[config.mk]
export PLATFORM = ihp-sg13g2
export DESIGN_NAME = seven_segment_to_bcd_scanner
export DESIGN_NICKNAME = d
export VERILOG_FILES = /design/src/rtl/seven_segment_to_bcd_scanner.sv
export SDC_FILE = /design/constraint.sdc
export NUM_CORES = 1
export LEC_CHECK = 0
export BUFFER_PORTS_ARGS = -buffer_cell sg13g2_buf_4
export CAP_MARGIN = 20
export CORE_MARGIN = 25
export CORE_UTILIZATION = 55
export CTS_CLUSTER_DIAMETER = 40
export DETAILED_ROUTE_END_ITERATION = 8
export GPL_TIMING_DRIVEN = 0
export PLACE_DENSITY_LB_ADDON = 0.05
export SYNTH_ARGS = -nofsm -noshare
export SYNTH_HDL_FRONTEND = slang
export SYNTH_SLANG_ARGS = --single-unit
[constraint.sdc]
create_clock -name clk -period 1.9 [get_ports clk]
set_input_delay 0 -clock clk [delete_from_list [all_inputs] [get_ports clk]]
set_output_delay 0 -clock clk [all_outputs]
set_load 0.005 [all_outputs]
[src/rtl/seven_segment_to_bcd_scanner.sv]
// Samples a multiplexed active-low 7-segment bus, debounces each strobed digit,
// decodes it back to BCD and presents complete frames over valid/ready.
module seven_segment_to_bcd_scanner #(
  parameter int NUM_DIGITS    = 4,
  parameter int STABLE_CYCLES = 4
) (
  input  logic                    clk,
  input  logic                    rst,
  input  logic [6:0]              seg,
  input  logic [NUM_DIGITS-1:0]   dig_sel,
  input  logic                    frame_ready,
  output logic                    frame_valid,
  output logic [4*NUM_DIGITS-1:0] digits,
  output logic                    frame_err,
  output logic                    sel_err,
  output logic                    frame_drop
);

  localparam int CW = $clog2(STABLE_CYCLES);
  localparam logic [CW-1:0] CNT_MAX = CW'(STABLE_CYCLES - 1);

  typedef enum logic [1:0] {
    WAIT_STABLE = 2'd0,
    CAPTURE     = 2'd1,
    HOLD        = 2'd2
  } state_t;

  function automatic logic [3:0] decode_seg(input logic [6:0] s);
    logic [3:0] code;
    case (s)
      7'b0000001: code = 4'd0;
      7'b1001111: code = 4'd1;
      7'b0010010: code = 4'd2;
      7'b0000110: code = 4'd3;
      7'b1001100: code = 4'd4;
      7'b0100100: code = 4'd5;
      7'b0100000: code = 4'd6;
      7'b0001111: code = 4'd7;
      7'b0000000: code = 4'd8;
      7'b0000100: code = 4'd9;
      7'b1111111: code = 4'hE;
      default:    code = 4'hF;
    endcase
    return code;
  endfunction

  logic [6:0]              seg_m, seg_q, seg_p;
  logic [NUM_DIGITS-1:0]   sel_m, sel_q, sel_p;
  logic [CW-1:0]           stab_cnt;
  state_t                  state, state_next;
  logic [NUM_DIGITS-1:0]   mask;
  logic [4*NUM_DIGITS-1:0] dig_buf;
  logic                    changed, cap, one_hot, multi, mask_full, buf_err;

  assign changed   = (seg_q != seg_p) || (sel_q != sel_p);
  assign cap       = (state == CAPTURE);
  // seg_p/sel_p hold the value that was stable on entry to CAPTURE
  assign one_hot   = (sel_p != '0) && ((sel_p & (sel_p - NUM_DIGITS'(1))) == '0);
  assign multi     = (sel_p != '0) && !one_hot;
  assign mask_full = &mask;

  always_comb begin
    buf_err = 1'b0;
    for (int i = 0; i < NUM_DIGITS; i++) begin
      if (dig_buf[4*i +: 4] == 4'hF) begin
        buf_err = 1'b1;
      end else begin
        buf_err = buf_err;
      end
    end
  end

  always_ff @(posedge clk or posedge rst) begin
    if (rst) begin
      seg_m <= '0; seg_q <= '0; seg_p <= '0;
      sel_m <= '0; sel_q <= '0; sel_p <= '0;
    end else begin
      seg_m <= seg;   seg_q <= seg_m;   seg_p <= seg_q;
      sel_m <= dig_sel; sel_q <= sel_m; sel_p <= sel_q;
    end
  end

  always_ff @(posedge clk or posedge rst) begin
    if (rst) begin
      stab_cnt <= '0;
    end else if (changed) begin
      stab_cnt <= '0;
    end else if (stab_cnt != CNT_MAX) begin
      stab_cnt <= stab_cnt + CW'(1);
    end
  end

  always_ff @(posedge clk or posedge rst) begin
    if (rst) begin
      state <= WAIT_STABLE;
    end else begin
      state <= state_next;
    end
  end

  always_comb begin
    state_next = state;
    case (state)
      WAIT_STABLE: begin
        if (stab_cnt == CNT_MAX && !changed) state_next = CAPTURE;
        else                                  state_next = WAIT_STABLE;
      end
      CAPTURE: begin
        if (changed) state_next = WAIT_STABLE;
        else         state_next = HOLD;
      end
      HOLD: begin
        if (changed) state_next = WAIT_STABLE;
        else         state_next = HOLD;
      end
      default: state_next = WAIT_STABLE;
    endcase
  end

  always_ff @(posedge clk or posedge rst) begin
    if (rst) begin
      mask    <= '0;
      dig_buf <= '0;
    end else if (mask_full) begin
      mask <= '0;
    end else if (cap && one_hot) begin
      mask <= mask | sel_p;
      for (int k = 0; k < NUM_DIGITS; k++) begin
        if (sel_p[k]) dig_buf[4*k +: 4] <= decode_seg(seg_p);
      end
    end
  end

  // Output register: a completed frame loads only when the slot is free or draining
  always_ff @(posedge clk or posedge rst) begin
    if (rst) begin
      frame_valid <= 1'b0;
      digits      <= '0;
      frame_err   <= 1'b0;
      sel_err     <= 1'b0;
      frame_drop  <= 1'b0;
    end else begin
      sel_err    <= cap && multi;
      frame_drop <= 1'b0;
      if (mask_full && (!frame_valid || frame_ready)) begin
        frame_valid <= 1'b1;
        digits      <= dig_buf;
        frame_err   <= buf_err;
      end else if (mask_full) begin
        frame_drop  <= 1'b1;
      end else if (frame_valid && frame_ready) begin
        frame_valid <= 1'b0;
      end
    end
  end

endmodule

* After elaboration in Yosys (flattened, before gate mapping)
Cells that the tools add are included.
Word-level totals: flip-flop bits (word level) 77, word-level logic and storage cells 87
Cells by class: add/sub/neg operators 2, equality and inequality tests 21, mux-type cells 17, bitwise operators 3, reductions and logical operators 26
Operators with widths (count):
- case mux 4 bit (11 select lines) | 1
- == test 7 bit, second input constant | 3
- == test 4 bit, second input constant | 4
- == test 7 x 3 -> 1 bit, second input constant | 2
- == test 7 x 6 -> 1 bit, second input constant | 2
- AND reduction 3 bit | 4
- 2-to-1 mux 1 bit | 10
- 2-to-1 mux 4 bit | 2
- == test 7 x 1 -> 1 bit, second input constant | 1
- == test 7 x 4 -> 1 bit, second input constant | 1
- == test 7 x 5 -> 1 bit, second input constant | 1
- logical AND 1 bit | 7
- logical NOT 7 bit | 1
- != test 7 bit | 1
- 2-to-1 mux 2 bit | 3
- nonzero test 2 bit | 3
- bitwise AND 4 bit | 1
- == test 2 bit, second input constant | 2
- logical NOT 4 bit | 1
- != test 4 bit | 1
- OR 4 bit | 1
- case mux 2 bit (2 select lines) | 1
- AND reduction 4 bit | 1
- nonzero test 4 bit | 1
- other kinds (11) | 14

* Logic depth before layout (Yosys ltp)
Gate-level depths: netlist of run 1.
word-level depth 7, gate-level depth with buffers 6, gate-level depth less buffers 5

* Worst setup path after synthesis of run 1
OpenSTA, ideal clock, no wires.
path type reg-to-reg, start point reg seg_p[0], end point reg dig_buf[13], library setup time 132 ps, arrival 876 ps, data required time 1768 ps, slack 892 ps, cell stages (with the launch flop) 6, clock period less this slack 1008 ps, cells stage by stage dfrbpq_1 -> or3_2 -> nand2_2 -> a221oi_1 -> nand3_1 -> a22oi_1
On the way: longest elaborated chain between the ends 2, elaborated cells on any way between the ends 12, those cells by class 10 x eq/ne; 1 x mux; 1 x reduce/logical
Ends and longest elaborated chain:
- from (decl) | line 47 | logic [6:0] seg_m, seg_q, seg_p;
- from (signal assigned) | line 78 | seg_m <= seg; seg_q <= seg_m; seg_p <= seg_q;
- == test 7 bit, or another cell as far along | line 30 | case (s)
- case mux 4 bit (11 select lines) (*) | line 30
- to (signal, indexed assignment) | line 129 | if (sel_p[k]) dig_buf[4*k +: 4] <= decode_seg(seg_p);
- to (decl) | line 52 | logic [4*NUM_DIGITS-1:0] dig_buf;
Every way passes the cells marked *; elsewhere a longest branch is shown, timed or not. A chain may end at the register's enable or synchronous reset.

* Worst setup path in the final report of run 1
start point reg mask[2], end point reg digits[2]
On the way: longest elaborated chain between the ends 2
Ends and longest elaborated chain:
- from (decl) | line 51 | logic [NUM_DIGITS-1:0] mask;
- from (signal assigned) | line 127 | mask <= mask | sel_p;
- AND reduction 4 bit | line 60 | assign mask_full = &mask;
- logical AND 1 bit | line 145 | if (mask_full && (!frame_valid || frame_ready)) begin
- to (signal assigned) | line 147 | digits <= dig_buf;
- to (decl) | line 13 | output logic [4*NUM_DIGITS-1:0] digits,
Every way passes these cells.

==> results of run 1 <==
## state kept, by name, indices dropped and copies added (netlist names)
signal,cells
frame_err,1
sel_err,1
mask,4
seg_p,7
frame_drop,1
sel_q,4
digits,16
state,2
sel_p,4
frame_valid,1
stab_cnt,2
seg_m,7
seg_q,7
dig_buf,16
sel_m,4
## kinds of logic (layout without fill, tap and decap cells)
logic type	count (synthesis)	after routing	synth area share
AOI/OAI and AO/OA	31	31	0.0603
xor gates and xnor gates	11	11	0.0290
buffers and inverters	17	96	0.0241
DFF	77	77	0.686
muxes	22	22	0.0726
and+or+nand+nor	70	70	0.128
## per-layer routing
metal   up-vias  GRT usage  part of all wire  wire (um)
Metal5        -          0                 0          0
Metal4        0   0.000208            0.0063         49
Metal3       10     0.0818              0.45       3470
Metal2      839      0.133              0.55       4260
Metal1     1027          -                 -          -
## critical path, cell delays in order, from the launching register on
cell and delay [ps]:
dfrbpq_1 190, and4_2 230, and2_1 100, buf_2 150
buf_8 110, buf_1 210, mux2_1 210
## placed cells by master (no fill, tap or decap), types with 3 or more instances in the layout
cell / count
a21o_1: 6
a21oi_1: 10
a22oi_1: 10
and2_1: 5
and3_1: 3
buf_1: 14
buf_4: 34
buf_8: 18
dfrbpq_1: 77
dlygate4sd3_1: 12
inv_1: 17
mux2_1: 22
nand2_1: 6
nand2b_1: 4
nand3_1: 4
nand4_1: 7
nor2_1: 13
nor3_1: 8
nor4_1: 4
o21ai_1: 3
xor2_1: 11
## cells in the mapped netlist
library cell and number:
dfrbpq_1 77, mux2_1 22, inv_1 14, nor2_1 13
xor2_1 11, a21oi_1 10, a22oi_1 10, nor3_1 8
nand4_1 7, a21o_1 6, nand2_1 6, and2_1 5
nand2b_1 4, nand3_1 4, nor4_1 4, and3_1 3
o21ai_1 3, and4_1 2, buf_8 2, nor2b_1 2
nor2b_2 2, nor4_2 2, or2_1 2, a21oi_2 1
a221oi_1 1, and4_2 1, buf_2 1, nand2_2 1
nand2b_2 1, nand3b_1 1, or3_2 1, or4_1 1
## final cells by class
type / instances / area share
repair buffers: 59 / 0.116
clock inverters: 3 / 0.00244
inverters: 14 / 0.0114
plain buffers: 3 / 0.00841
flip-flops and latches: 77 / 0.564
multi-input cells: 134 / 0.239
clock buffers: 17 / 0.0586
## timing repair
action / 4_1_cts / 5_1_grt
endpoints found under the hold margin: 13 / 0
resized for setup: 0 / 0
endpoints found under the setup margin: 0 / 0
hold buffers: 12 / 0
## metrics by stage
step	instances	power [uW]	setup WS, ps
after floorplan	228	2290	354
after global placement	261	2320	-129
after detailed placement	275	2320	586
after CTS	307	3370	576
after global routing	307	3450	503
final	307	3350	591
## report_power, final
| part | internal, uW | switching [uW] | total, uW |
|---|---|---|---|
| sequential | 2200 | 16.3 | 2220 |
| combinational | 50.6 | 43.9 | 94.5 |
| clock | 638 | 396 | 1030 |
## final timing paths
check | to | start | cells past startpoint
min in group asynchronous | frame_valid | rst | 4
max reg2reg | digits[2] | mask[2] | 6
max in group asynchronous | digits[0] | rst | 5
min reg2reg | seg_q[5] | seg_m[5] | 0
max | digits[2] | mask[2] | 6
min | seg_m[3] | seg[3] | 2
==> load_flow_metrics.sql, run 1 <==
INSERT INTO impl_metrics (metric_group, metric, value, unit) VALUES
('clock_network', 'cts_htree_levels', '4', ''),
('timing', 'setup_tns', '0', 'ps'),
('timing', 'timing_max_transition_violations_final', '0', ''),
('grt', 'global_route.usage.total', '0.0523', ''),
('final_layout', 'multi_input_area', '1590', 'sq um'),
('logic_synthesis', 'synth_seq_cells', '77', ''),
('status', 'failed_checks', 'max-fanout violations', ''),
('critical_path', 'cp.arrival', '1520', 'ps'),
('clock_network', 'postCtsSetupBuffers', '0', ''),
('timing', 'max_slew.worst_pin.slew', '305', 'ps'),
('clock_network', 'ctsRootBufferMaster', 'buf_4', ''),
('logic_synthesis', 'synth_area_leader_cell', 'dfrbpq_1', ''),
('placed_design', 'global_placement_routability_congestion', '0.507', ''),
('drt', 'detailed_router_s_first_iteration_violation_count', '71', ''),
('timing', 'max_freq', '764', 'MHz'),
('timing', 'fin_crit', '1310', 'ps'),
('status', 'outcome', 'finished with violations', ''),
('final_layout', 'fillCellCount', '425', ''),
('placed_design', 'io_buffer_count', '33', ''),
('timing', 'layout_worst_path_cycle_share', '0.689', ''),
('critical_path', 'critPathKind', 'flip-flop to flip-flop', ''),
('floorplan', 'floorplan.die_area', '22500', 'sq um'),
('placed_design', 'dpl.hpwl', '5810', 'um'),
('logic_synthesis', 'netlist_area', '5500', 'sq um'),
('logic_synthesis', 'synthCells', '228', ''),
('logic_synthesis', 'avgSynthCellArea', '24.1', 'sq um'),
('grt', 'grt_overflow', '0', ''),
('drt', 'viasPerCell', '6.11', ''),
('clock_network', 'num_cts_buffers', '17', ''),
('critical_path', 'crit_path_capture_type', 'flip-flop', ''),
('timing', 'drv_fanout', '1', ''),
('grt', 'antenna_found_initial', '0', ''),
('placed_design', 'placed_instance_area', '6080', 'sq um'),
('floorplan', 'floorplan.tapcells', '0', ''),
('final_layout', 'final_area', '6680', 'sq um'),
('drt', 'detailroute.via_count', '1876', ''),
('floorplan', 'core_area', '9770', 'sq um'),
('clock_network', 'clock_latency', '330', 'ps'),
('floorplan', 'starting_density_of_the_core', '0.563', ''),
('logic_synthesis', 'synth_cell_types', '32', ''),
('final_layout', 'antenna_diode_count', '0', ''),
('floorplan', 'row_count', '26', ''),
('final_layout', 'drive_above_1_share', '0.202', ''),
('final_layout', 'area.sequential', '3770', 'sq um'),
('pwr', 'power_per_cell_area', '501', 'nW/um^2'),
('final_layout', 'finalNetCount', '320', ''),
('logic_synthesis', 'synth.top_cells.by_area', 'dfrbpq_1, mux2_1, xor2_1', ''),
('clock_network', 'cts_tree', 'built', ''),
('logic_synthesis', 'seq_area_frac_synth', '0.686', ''),
('grt', 'largest_net_degree_at_the_start_of_global_routing', '17', ''),
('hold_path', 'holdCritPathClass', 'primary input to flip-flop', ''),
('final_layout', 'area_growth_syn_to_layout', '21.5', '%'),
('drt', 'wl_per_cell', '25.4', 'um'),
('critical_path', 'regToRegSetupSlack', '590', 'ps'),
('clock_network', 'clkTransAtPathRegs', '30', 'ps'),
('floorplan', 'chipWidth', '150', 'um'),
('clock_network', 'cts.sinks', '77', ''),
('timing', 'slew_headroom', '0.878', ''),
('logic_synthesis', 'synth.yosys.warnings', '1', ''),
('logic_synthesis', 'netlist.area_leader.share', '0.686', ''),
('drt', 'drcViolationCount', '0', ''),
('critical_path', 'cp_data_required_time', '2110', 'ps'),
('timing', 'finalHoldViolations', '0', ''),
('logic_synthesis', 'synthesized_net_count', '242', ''),
('drt', 'detail-route-antenna-nets', '0', ''),
('final_layout', 'final_core_utilization', '0.685', ''),
('timing', 'final.setup_skew', '2.05', 'ps'),
('pwr', 'leakagePower', '0.246', 'uW'),
('timing', 'rsz0062_at_grt', 'no', ''),
('critical_path', 'critical_path.max_fanout', '8', ''),
('grt', 'grt_pass1_vias', '1975', ''),
('run', 'max_cap_viol_count', '0', ''),
('timing', 'timing.hold.ws', '135', 'ps'),
('drt', 'drt-total-wl', '7790', 'um'),
('floorplan', 'die-height', '150', 'um'),
('clock_network', 'clk_path_buf_depth', '2', ''),
('pwr', 'ir_worst_vdd', '0.00548', 'V'),
('timing', 'setup_violations', '0', ''),
('drt', 'firstDrtPassIters', '4', ''),
('grt', 'global_route_wire_length_before_repair', '12500', 'um'),
('critical_path', 'startpoint_type', 'flip-flop', ''),
('floorplan', 'ios', '34', '');
Power figures use the tool's default switching activity.
==> run 2, diff against run 1 <==
--- a/config.mk
+++ b/config.mk
@@ -8,7 +8,7 @@
 export BUFFER_PORTS_ARGS = -buffer_cell sg13g2_buf_4
 export CAP_MARGIN = 20
 export CORE_MARGIN = 25
-export CORE_UTILIZATION = 55
+export CORE_UTILIZATION = 51
 export CTS_CLUSTER_DIAMETER = 40
 export DETAILED_ROUTE_END_ITERATION = 8
 export GPL_TIMING_DRIVEN = 0
==> constraint.sdc (replaced) <==
create_clock -name clk -period 1.1 [get_ports clk]
set_input_delay 0 -clock clk [delete_from_list [all_inputs] [get_ports clk]]
set_output_delay 0 -clock clk [all_outputs]
set_load 0.005 [all_outputs]
==> run 2 against run 1 <==
The flow still finishes with violations (max-fanout violations). Core utilization down 1.4 points. Via count is 8.7% higher. Sequential power grew 73%. Wire length up 9.4%. Sequential share of layout area is 2.8 points lower. Total power up 73%. Maximum frequency increased by 22%. Register-to-register slack worse by 570 ps. Flip-flop and latch count stayed put. Non-clock buffer count up 35. Worst hold slack got worse by 95 ps. Critical path type unchanged. Largest cell class unchanged. Largest power group unchanged. Highest routed layer is now Metal5.
==> load_flow_metrics.sql, run 2 (synthesized netlist as in run 1, its figures left out) <==
INSERT INTO impl_metrics (metric_group, metric, value, unit) VALUES
('status', 'outcome', 'finished with violations', ''),
('status', 'failed_checks', 'max-fanout violations', ''),
('placed_design', 'placed_instance_area', '6070', 'sq um'),
('critical_path', 'cp.arrival', '1280', 'ps'),
('clock_network', 'cts_htree_levels', '4', ''),
('final_layout', 'reg.largest.list', 'dig_buf: 16 flops, digits: 16 flops', ''),
('final_layout', 'final_core_utilization', '0.671', ''),
('placed_design', 'numPlacedInstances', '274', ''),
('clock_network', 'cts.sinks', '77', ''),
('final_layout', 'non_filler_instance_count_after_layout', '342', ''),
('critical_path', 'critical-path-slowest-cell', 'dfrbpq_2', ''),
('floorplan', 'row_count', '27', ''),
('clock_network', 'clock_latency', '330', 'ps'),
('final_layout', 'area_growth_syn_to_layout', '28.5', '%'),
('final_layout', 'mostFrequentLayoutCells', 'dfrbpq_1, buf_1, buf_4, mux2_1, buf_8', ''),
('final_layout', 'multi_input_area', '1630', 'sq um'),
('timing', 'layout_worst_path_cycle_share', '0.977', ''),
('drt', 'wl_per_cell', '24.9', 'um'),
('pwr', 'ir_worst_vdd', '0.0114', 'V'),
('timing', 'max_slew.worst_pin.slew', '244', 'ps'),
('critical_path', 'regToRegEndpoint', 'dig_buf[5]', ''),
('drt', 'metal2_length', '4590', 'um'),
('timing', 'finalHoldViolations', '0', ''),
('floorplan', 'floorplan.tapcells', '0', ''),
('run', 'max_cap_viol_count', '0', ''),
('final_layout', 'fillCellCount', '477', ''),
('final_layout', 'finalNetCount', '355', ''),
('floorplan', 'ios', '34', ''),
('final_layout', 'antenna_diode_count', '0', ''),
('critical_path', 'critical_path_buf_inv_count', '3', ''),
('critical_path', 'cpPeakStageDelay', '200', 'ps'),
('timing', 'slew_headroom', '0.903', ''),
('placed_design', 'global_placement_routability_congestion', '0.492', ''),
('critical_path', 'ff2ff_path_depth', '7', ''),
('grt', 'global_route.usage.total', '0.0497', ''),
('drt', 'viasPerCell', '5.96', ''),
('clock_network', 'clk_path_buf_depth', '2', ''),
('drt', 'drt-total-wl', '8520', 'um'),
('drt', 'detailroute.via_count', '2040', ''),
('final_layout', 'final_area', '7070', 'sq um'),
('grt', 'grt_pass1_vias', '2017', ''),
('timing', 'final.setup_skew', '1.93', 'ps'),
('critical_path', 'critical_path.max_fanout', '4', ''),
('clock_network', 'clkTransAtPathRegs', '30', 'ps'),
('grt', 'largest_net_degree_at_the_start_of_global_routing', '17', ''),
('clock_network', 'ctsRootBufferMaster', 'buf_4', ''),
('clock_network', 'cts_tree', 'built', ''),
('critical_path', 'worstPathCellList', 'nand2b_2, buf_1, nor4_2, buf_2, inv_2, nor3_1, a22oi_1', ''),
('drt', 'metal3_wirelength', '3750', 'um'),
('final_layout', 'layout_commonest_cell', 'dfrbpq_1', ''),
('drt', 'firstDrtPassIters', '4', ''),
('floorplan', 'floorplan.die_area', '23700', 'sq um'),
('grt', 'grt.busiest_layer', 'Metal2', ''),
('critical_path', 'startpoint_type', 'flip-flop', ''),
('timing', 'setup_violations', '0', ''),
('pwr', 'power_per_cell_area', '821', 'nW/um^2'),
('grt', 'antenna_found_initial', '0', ''),
('grt', 'groute.layer.metal4.usage', '0', ''),
('critical_path', 'cp_data_required_time', '1310', 'ps'),
('critical_path', 'critPathKind', 'flip-flop to flip-flop', ''),
('drt', 'detailed_router_s_first_iteration_violation_count', '117', ''),
('drt', 'detail-route-antenna-nets', '0', ''),
('timing', 'drv_fanout', '1', ''),
('timing', 'rsz0062_at_grt', 'yes', ''),
('floorplan', 'die-height', '154', 'um'),
('placed_design', 'io_buffer_count', '33', ''),
('final_layout', 'drive_above_1_share', '0.257', ''),
('critical_path', 'critical_register_to_register_path_startpoint', 'state[1]', ''),
('grt', 'use_metal2', '0.125', ''),
('hold_path', 'holdCritPathClass', 'primary input to async pin', ''),
('drt', 'wl_metal4', '168', 'um'),
('critical_path', 'crit_path_capture_type', 'flip-flop', ''),
('grt', 'global_route_wire_length_before_repair', '12700', 'um'),
('pwr', 'leakagePower', '0.273', 'uW'),
('timing', 'timing_max_transition_violations_final', '0', ''),
('critical_path', 'regToRegSetupSlack', '30', 'ps'),
('final_layout', 'area.sequential', '3790', 'sq um'),
('clock_network', 'num_cts_buffers', '17', ''),
('floorplan', 'starting_density_of_the_core', '0.522', ''),
('grt', 'grt_overflow', '0', ''),
('grt', 'gr_layer_usage_metal3', '0.0790', ''),
('timing', 'max_freq', '930', 'MHz'),
('floorplan', 'chipWidth', '154', 'um'),
('placed_design', 'dpl.hpwl', '5870', 'um'),
('timing', 'timing.hold.ws', '39.8', 'ps'),
('drt', 'drcViolationCount', '0', ''),
('timing', 'fin_crit', '1070', 'ps'),
('critical_path', 'crit_family', 'simple AND/OR/NAND/NOR gates', ''),
('floorplan', 'core_area', '10500', 'sq um');
run 2: cell count changes in the layout (fill, tap and decap cells not counted), moves of 2 or more:
| cell | previous run | this run |
|---|---|---|
| inv_1 | 17 | 15 |
| buf_1 | 14 | 41 |
| buf_4 | 34 | 36 |
| nor4_1 | 4 | 2 |
| dfrbpq_2 | 0 | 11 |
| buf_8 | 18 | 21 |
| buf_2 | 1 | 4 |
| dfrbpq_1 | 77 | 66 |
| inv_2 | 0 | 2 |
| nor4_2 | 2 | 4 |
run 2: stage by stage:
step | worst slack, ps | total power (uW) | TNS (ps)
after floorplan | 92.1 | 3940 | 0
after global placement | -89.0 | 3990 | -5970
after detailed placement | -224 | 4010 | -2020
after CTS | 0.770 | 5830 | 0
after global routing | -34.4 | 5990 | -125
final | 25.1 | 5800 | 0
run 2: worst max-delay path by stage:
stage / start / end / slack [ps] / cells past startpoint
after global placement: rst / digits[6] / -90 / 2
final: state[1] / dig_buf[5] / 30 / 7
after floorplan: seg_p[0] / dig_buf[13] / 90 / 5
after global routing: state[1] / dig_buf[5] / -30 / 7
after detailed placement: mask[2] / digits[4] / -220 / 6
after CTS: seg_p[3] / dig_buf[9] / 0.8 / 6
run 2: power by group:
part / total, uW / internal [uW] / switching, uW
combinational: 184 / 97.0 / 86.7
clock: 1790 / 1100 / 683
sequential: 3830 / 3810 / 25.9
total: 5800 / 5010 / 796
run 2: cell type report:
type / instances / area share
Buffer: 3 / 0.0100
Clock buffer: 17 / 0.0555
Clock inverter: 3 / 0.00231
Inverter: 14 / 0.0113
Multi-Input combinational cell: 134 / 0.231
Sequential cell: 77 / 0.537
Timing Repair Buffer: 94 / 0.154
run 2: routing by layer:
layer,share of wire,vias to the layer above
Metal1,-,1101
Metal2,0.54,905
Metal3,0.44,32
Metal4,0.020,2
Metal5,0.0020,-
run 2: what timing repair did:
item / CTS / global route
hold endpoints to repair: 13 / 0
resized for setup: 6 / 17
setup buffers: 6 / 30
setup endpoints to repair: 18 / 24
pin swaps: 6 / 11
hold buffers: 12 / 0
run 2: worst min-delay path, delay by kind of cell:
family   cells  cell delay (ps)
buf+inv      3              240
==> run 3, diff against run 2 <==
--- a/config.mk
+++ b/config.mk
@@ -5,12 +5,14 @@
 export SDC_FILE = /design/constraint.sdc
 export NUM_CORES = 1
 export LEC_CHECK = 0
-export BUFFER_PORTS_ARGS = -buffer_cell sg13g2_buf_4
 export CAP_MARGIN = 20
+export CELL_PAD_IN_SITES_DETAIL_PLACEMENT = 1
+export CELL_PAD_IN_SITES_GLOBAL_PLACEMENT = 1
 export CORE_MARGIN = 25
-export CORE_UTILIZATION = 51
+export CORE_UTILIZATION = 46
 export CTS_CLUSTER_DIAMETER = 40
 export DETAILED_ROUTE_END_ITERATION = 8
+export DONT_BUFFER_PORTS = 1
 export GPL_TIMING_DRIVEN = 0
 export PLACE_DENSITY_LB_ADDON = 0.05
 export SYNTH_ARGS = -nofsm -noshare
==> run 3 against run 2 <==
The flow finishes with violations (max-fanout violations, negative setup slack). Worst setup slack got worse by 120 ps. Non-clock buffer count fell by 21. Global-route usage down 0.15 points. Register-to-register slack worse by 120 ps. Clock skew increased by 11 ps. Final cell count shrank 6.1%. Sequential power hardly changed. Flip-flop and latch count is the same. Critical endpoint is now dig_buf[10].
==> load_flow_metrics.sql, run 3 (synthesized netlist as in run 1, its figures left out) <==
INSERT INTO impl_metrics (metric_group, metric, value, unit) VALUES
('clock_network', 'cts_htree_levels', '4', ''),
('status', 'failed_checks', 'max-fanout violations, negative setup slack', ''),
('run', 'max_cap_viol_count', '0', ''),
('timing', 'rsz0062_at_grt', 'yes', ''),
('critical_path', 'critical-path-slowest-cell', 'or3_2', ''),
('critical_path', 'crit_path_start', 'seg_p[3]', ''),
('final_layout', 'mostFrequentLayoutCells', 'dfrbpq_1, buf_1, mux2_1, buf_8, dlygate4sd3_1', ''),
('timing', 'setup_tns', '-522', 'ps'),
('pwr', 'ir_worst_vdd', '0.0100', 'V'),
('timing', 'final.setup_skew', '12.8', 'ps'),
('clock_network', 'ctsRootBufferMaster', 'buf_4', ''),
('drt', 'wl_per_cell', '28.5', 'um'),
('critical_path', 'crit_path_capture_type', 'flip-flop', ''),
('placed_design', 'numPlacedInstances', '243', ''),
('clock_network', 'clock_latency', '350', 'ps'),
('timing', 'setup_violations', '9', ''),
('clock_network', 'cts.sinks', '77', ''),
('grt', 'grt_overflow', '0', ''),
('final_layout', 'reg.largest.list', 'dig_buf: 16 flops, digits: 16 flops', ''),
('floorplan', 'ios', '34', ''),
('final_layout', 'layout_commonest_cell', 'dfrbpq_1', ''),
('drt', 'detail-route-antenna-nets', '0', ''),
('timing', 'timing_max_transition_violations_final', '0', ''),
('timing', 'max_freq', '836', 'MHz'),
('clock_network', 'clk_path_buf_depth', '2', ''),
('floorplan', 'floorplan.die_area', '25400', 'sq um'),
('placed_design', 'io_buffer_count', '0', ''),
('timing', 'max_slew.worst_pin.slew', '259', 'ps'),
('critical_path', 'critPathKind', 'flip-flop to flip-flop', ''),
('critical_path', 'critical_register_to_register_path_startpoint', 'seg_p[3]', ''),
('critical_path', 'critical_path.max_fanout', '6', ''),
('critical_path', 'worstPathCellList', 'or3_2, nor4_2, a221oi_1, buf_1, a21oi_2, a21oi_1', ''),
('status', 'outcome', 'finished with violations', ''),
('timing', 'slew_headroom', '0.897', ''),
('final_layout', 'fillCellCount', '651', ''),
('grt', 'largest_net_degree_at_the_start_of_global_routing', '17', ''),
('pwr', 'power_per_cell_area', '858', 'nW/um^2'),
('grt', 'grt_pass1_vias', '1970', ''),
('placed_design', 'global_placement_routability_congestion', '0.478', ''),
('placed_design', 'pre_cts_ws', '-208', 'ps'),
('floorplan', 'floorplan.tapcells', '0', ''),
('floorplan', 'starting_density_of_the_core', '0.479', ''),
('final_layout', 'finalNetCount', '334', ''),
('pwr', 'post_layout_total_power', '5840', 'uW'),
('floorplan', 'chipWidth', '159', 'um'),
('floorplan', 'core_area', '11500', 'sq um'),
('grt', 'global_route_wire_length_before_repair', '13400', 'um'),
('placed_design', 'dpl.hpwl', '6060', 'um'),
('floorplan', 'row_count', '28', ''),
('hold_path', 'holdCritPathClass', 'primary input to flip-flop', ''),
('floorplan', 'die-height', '159', 'um'),
('final_layout', 'final_core_utilization', '0.593', ''),
('timing', 'worst_slack', '-95.5', 'ps'),
('clock_network', 'cts_tree', 'built', ''),
('grt', 'global_route.usage.total', '0.0482', ''),
('timing', 'finalHoldViolations', '0', ''),
('drt', 'viasPerCell', '6.16', ''),
('timing', 'fin_crit', '1200', 'ps'),
('drt', 'drcViolationCount', '0', ''),
('final_layout', 'antenna_diode_count', '0', ''),
('critical_path', 'startpoint_type', 'flip-flop', ''),
('pwr', 'leakagePower', '0.315', 'uW'),
('timing', 'layout_worst_path_cycle_share', '1.09', ''),
('grt', 'antenna_found_initial', '0', ''),
('timing', 'drv_fanout', '1', ''),
('final_layout', 'non_filler_instance_count_after_layout', '321', ''),
('hold_path', 'holdCritStartpoint', 'seg[2]', ''),
('critical_path', 'critical_path_buf_inv_count', '1', ''),
('clock_network', 'clkTransAtPathRegs', '30', 'ps'),
('clock_network', 'num_cts_buffers', '17', ''),
('critical_path', 'cp_data_required_time', '1310', 'ps'),
('critical_path', 'cp.arrival', '1410', 'ps'),
('drt', 'detailed_router_s_first_iteration_violation_count', '143', ''),
('critical_path', 'cpPeakStageDelay', '220', 'ps'),
('drt', 'drt-total-wl', '9140', 'um'),
('final_layout', 'drive_above_1_share', '0.212', ''),
('critical_path', 'crit_family', 'simple AND/OR/NAND/NOR gates', ''),
('drt', 'detailroute.via_count', '1978', ''),
('drt', 'firstDrtPassIters', '6', ''),
('final_layout', 'area_growth_syn_to_layout', '23.7', '%');
[run 3: changes by cell type in the layout (fill, tap and decap cells not counted), sizes merged]
cell	delta
buf	-25
dlygate4sd3	+4
[run 3: cell type report]
class                      count  area (sq um)  share of cell area
clock buffer                  17           392              0.0576
clock inverter                 3          16.3             0.00240
sequential                    77          3790               0.558
multi-input combinational    134          1680               0.247
inverter                      14          79.8              0.0117
buffer                         3          92.5              0.0136
timing repair buffer          73           746               0.110
[run 3: layer usage]
metal	wire length (um)	vias up	GRT usage
Metal2	5040	886	0.126
Metal5	0	-	0
Metal1	-	1060	-
Metal3	3790	32	0.0730
Metal4	313	0	0
[run 3: where the power goes]
part / switching [uW] / internal [uW]
Clock: 722 / 1110
Combinational: 87.0 / 88.8
Sequential: 27.9 / 3810
Total: 837 / 5000
[run 3: timing repair]
item / CTS / global route
gates resized for setup: 11 / 32
setup buffers: 6 / 37
pin swaps: 7 / 25
hold buffers: 13 / 3
endpoints found under the setup margin: 22 / 27
endpoints found under the hold margin: 14 / 3
[run 3: through the flow]
step / instance area, sq um / hold WS (ps)
after CTS: 6320 / 31.4
after detailed placement: 5610 / 32.5
after global routing: 6800 / 0.861
final: 6800 / 43.6
after global placement: 5500 / 32.5
after floorplan: 5500 / 32.2
[run 3: worst paths after layout]
kind                          endpoint  slack, ps  cells past startpoint
max                        dig_buf[10]       -100                      6
min                           seg_m[2]         40                      1
max reg2reg                dig_buf[10]       -100                      6
min reg2reg                   seg_q[3]        190                      0
max in group asynchronous   dig_buf[3]        210                      5
min in group asynchronous     state[1]        330                      3
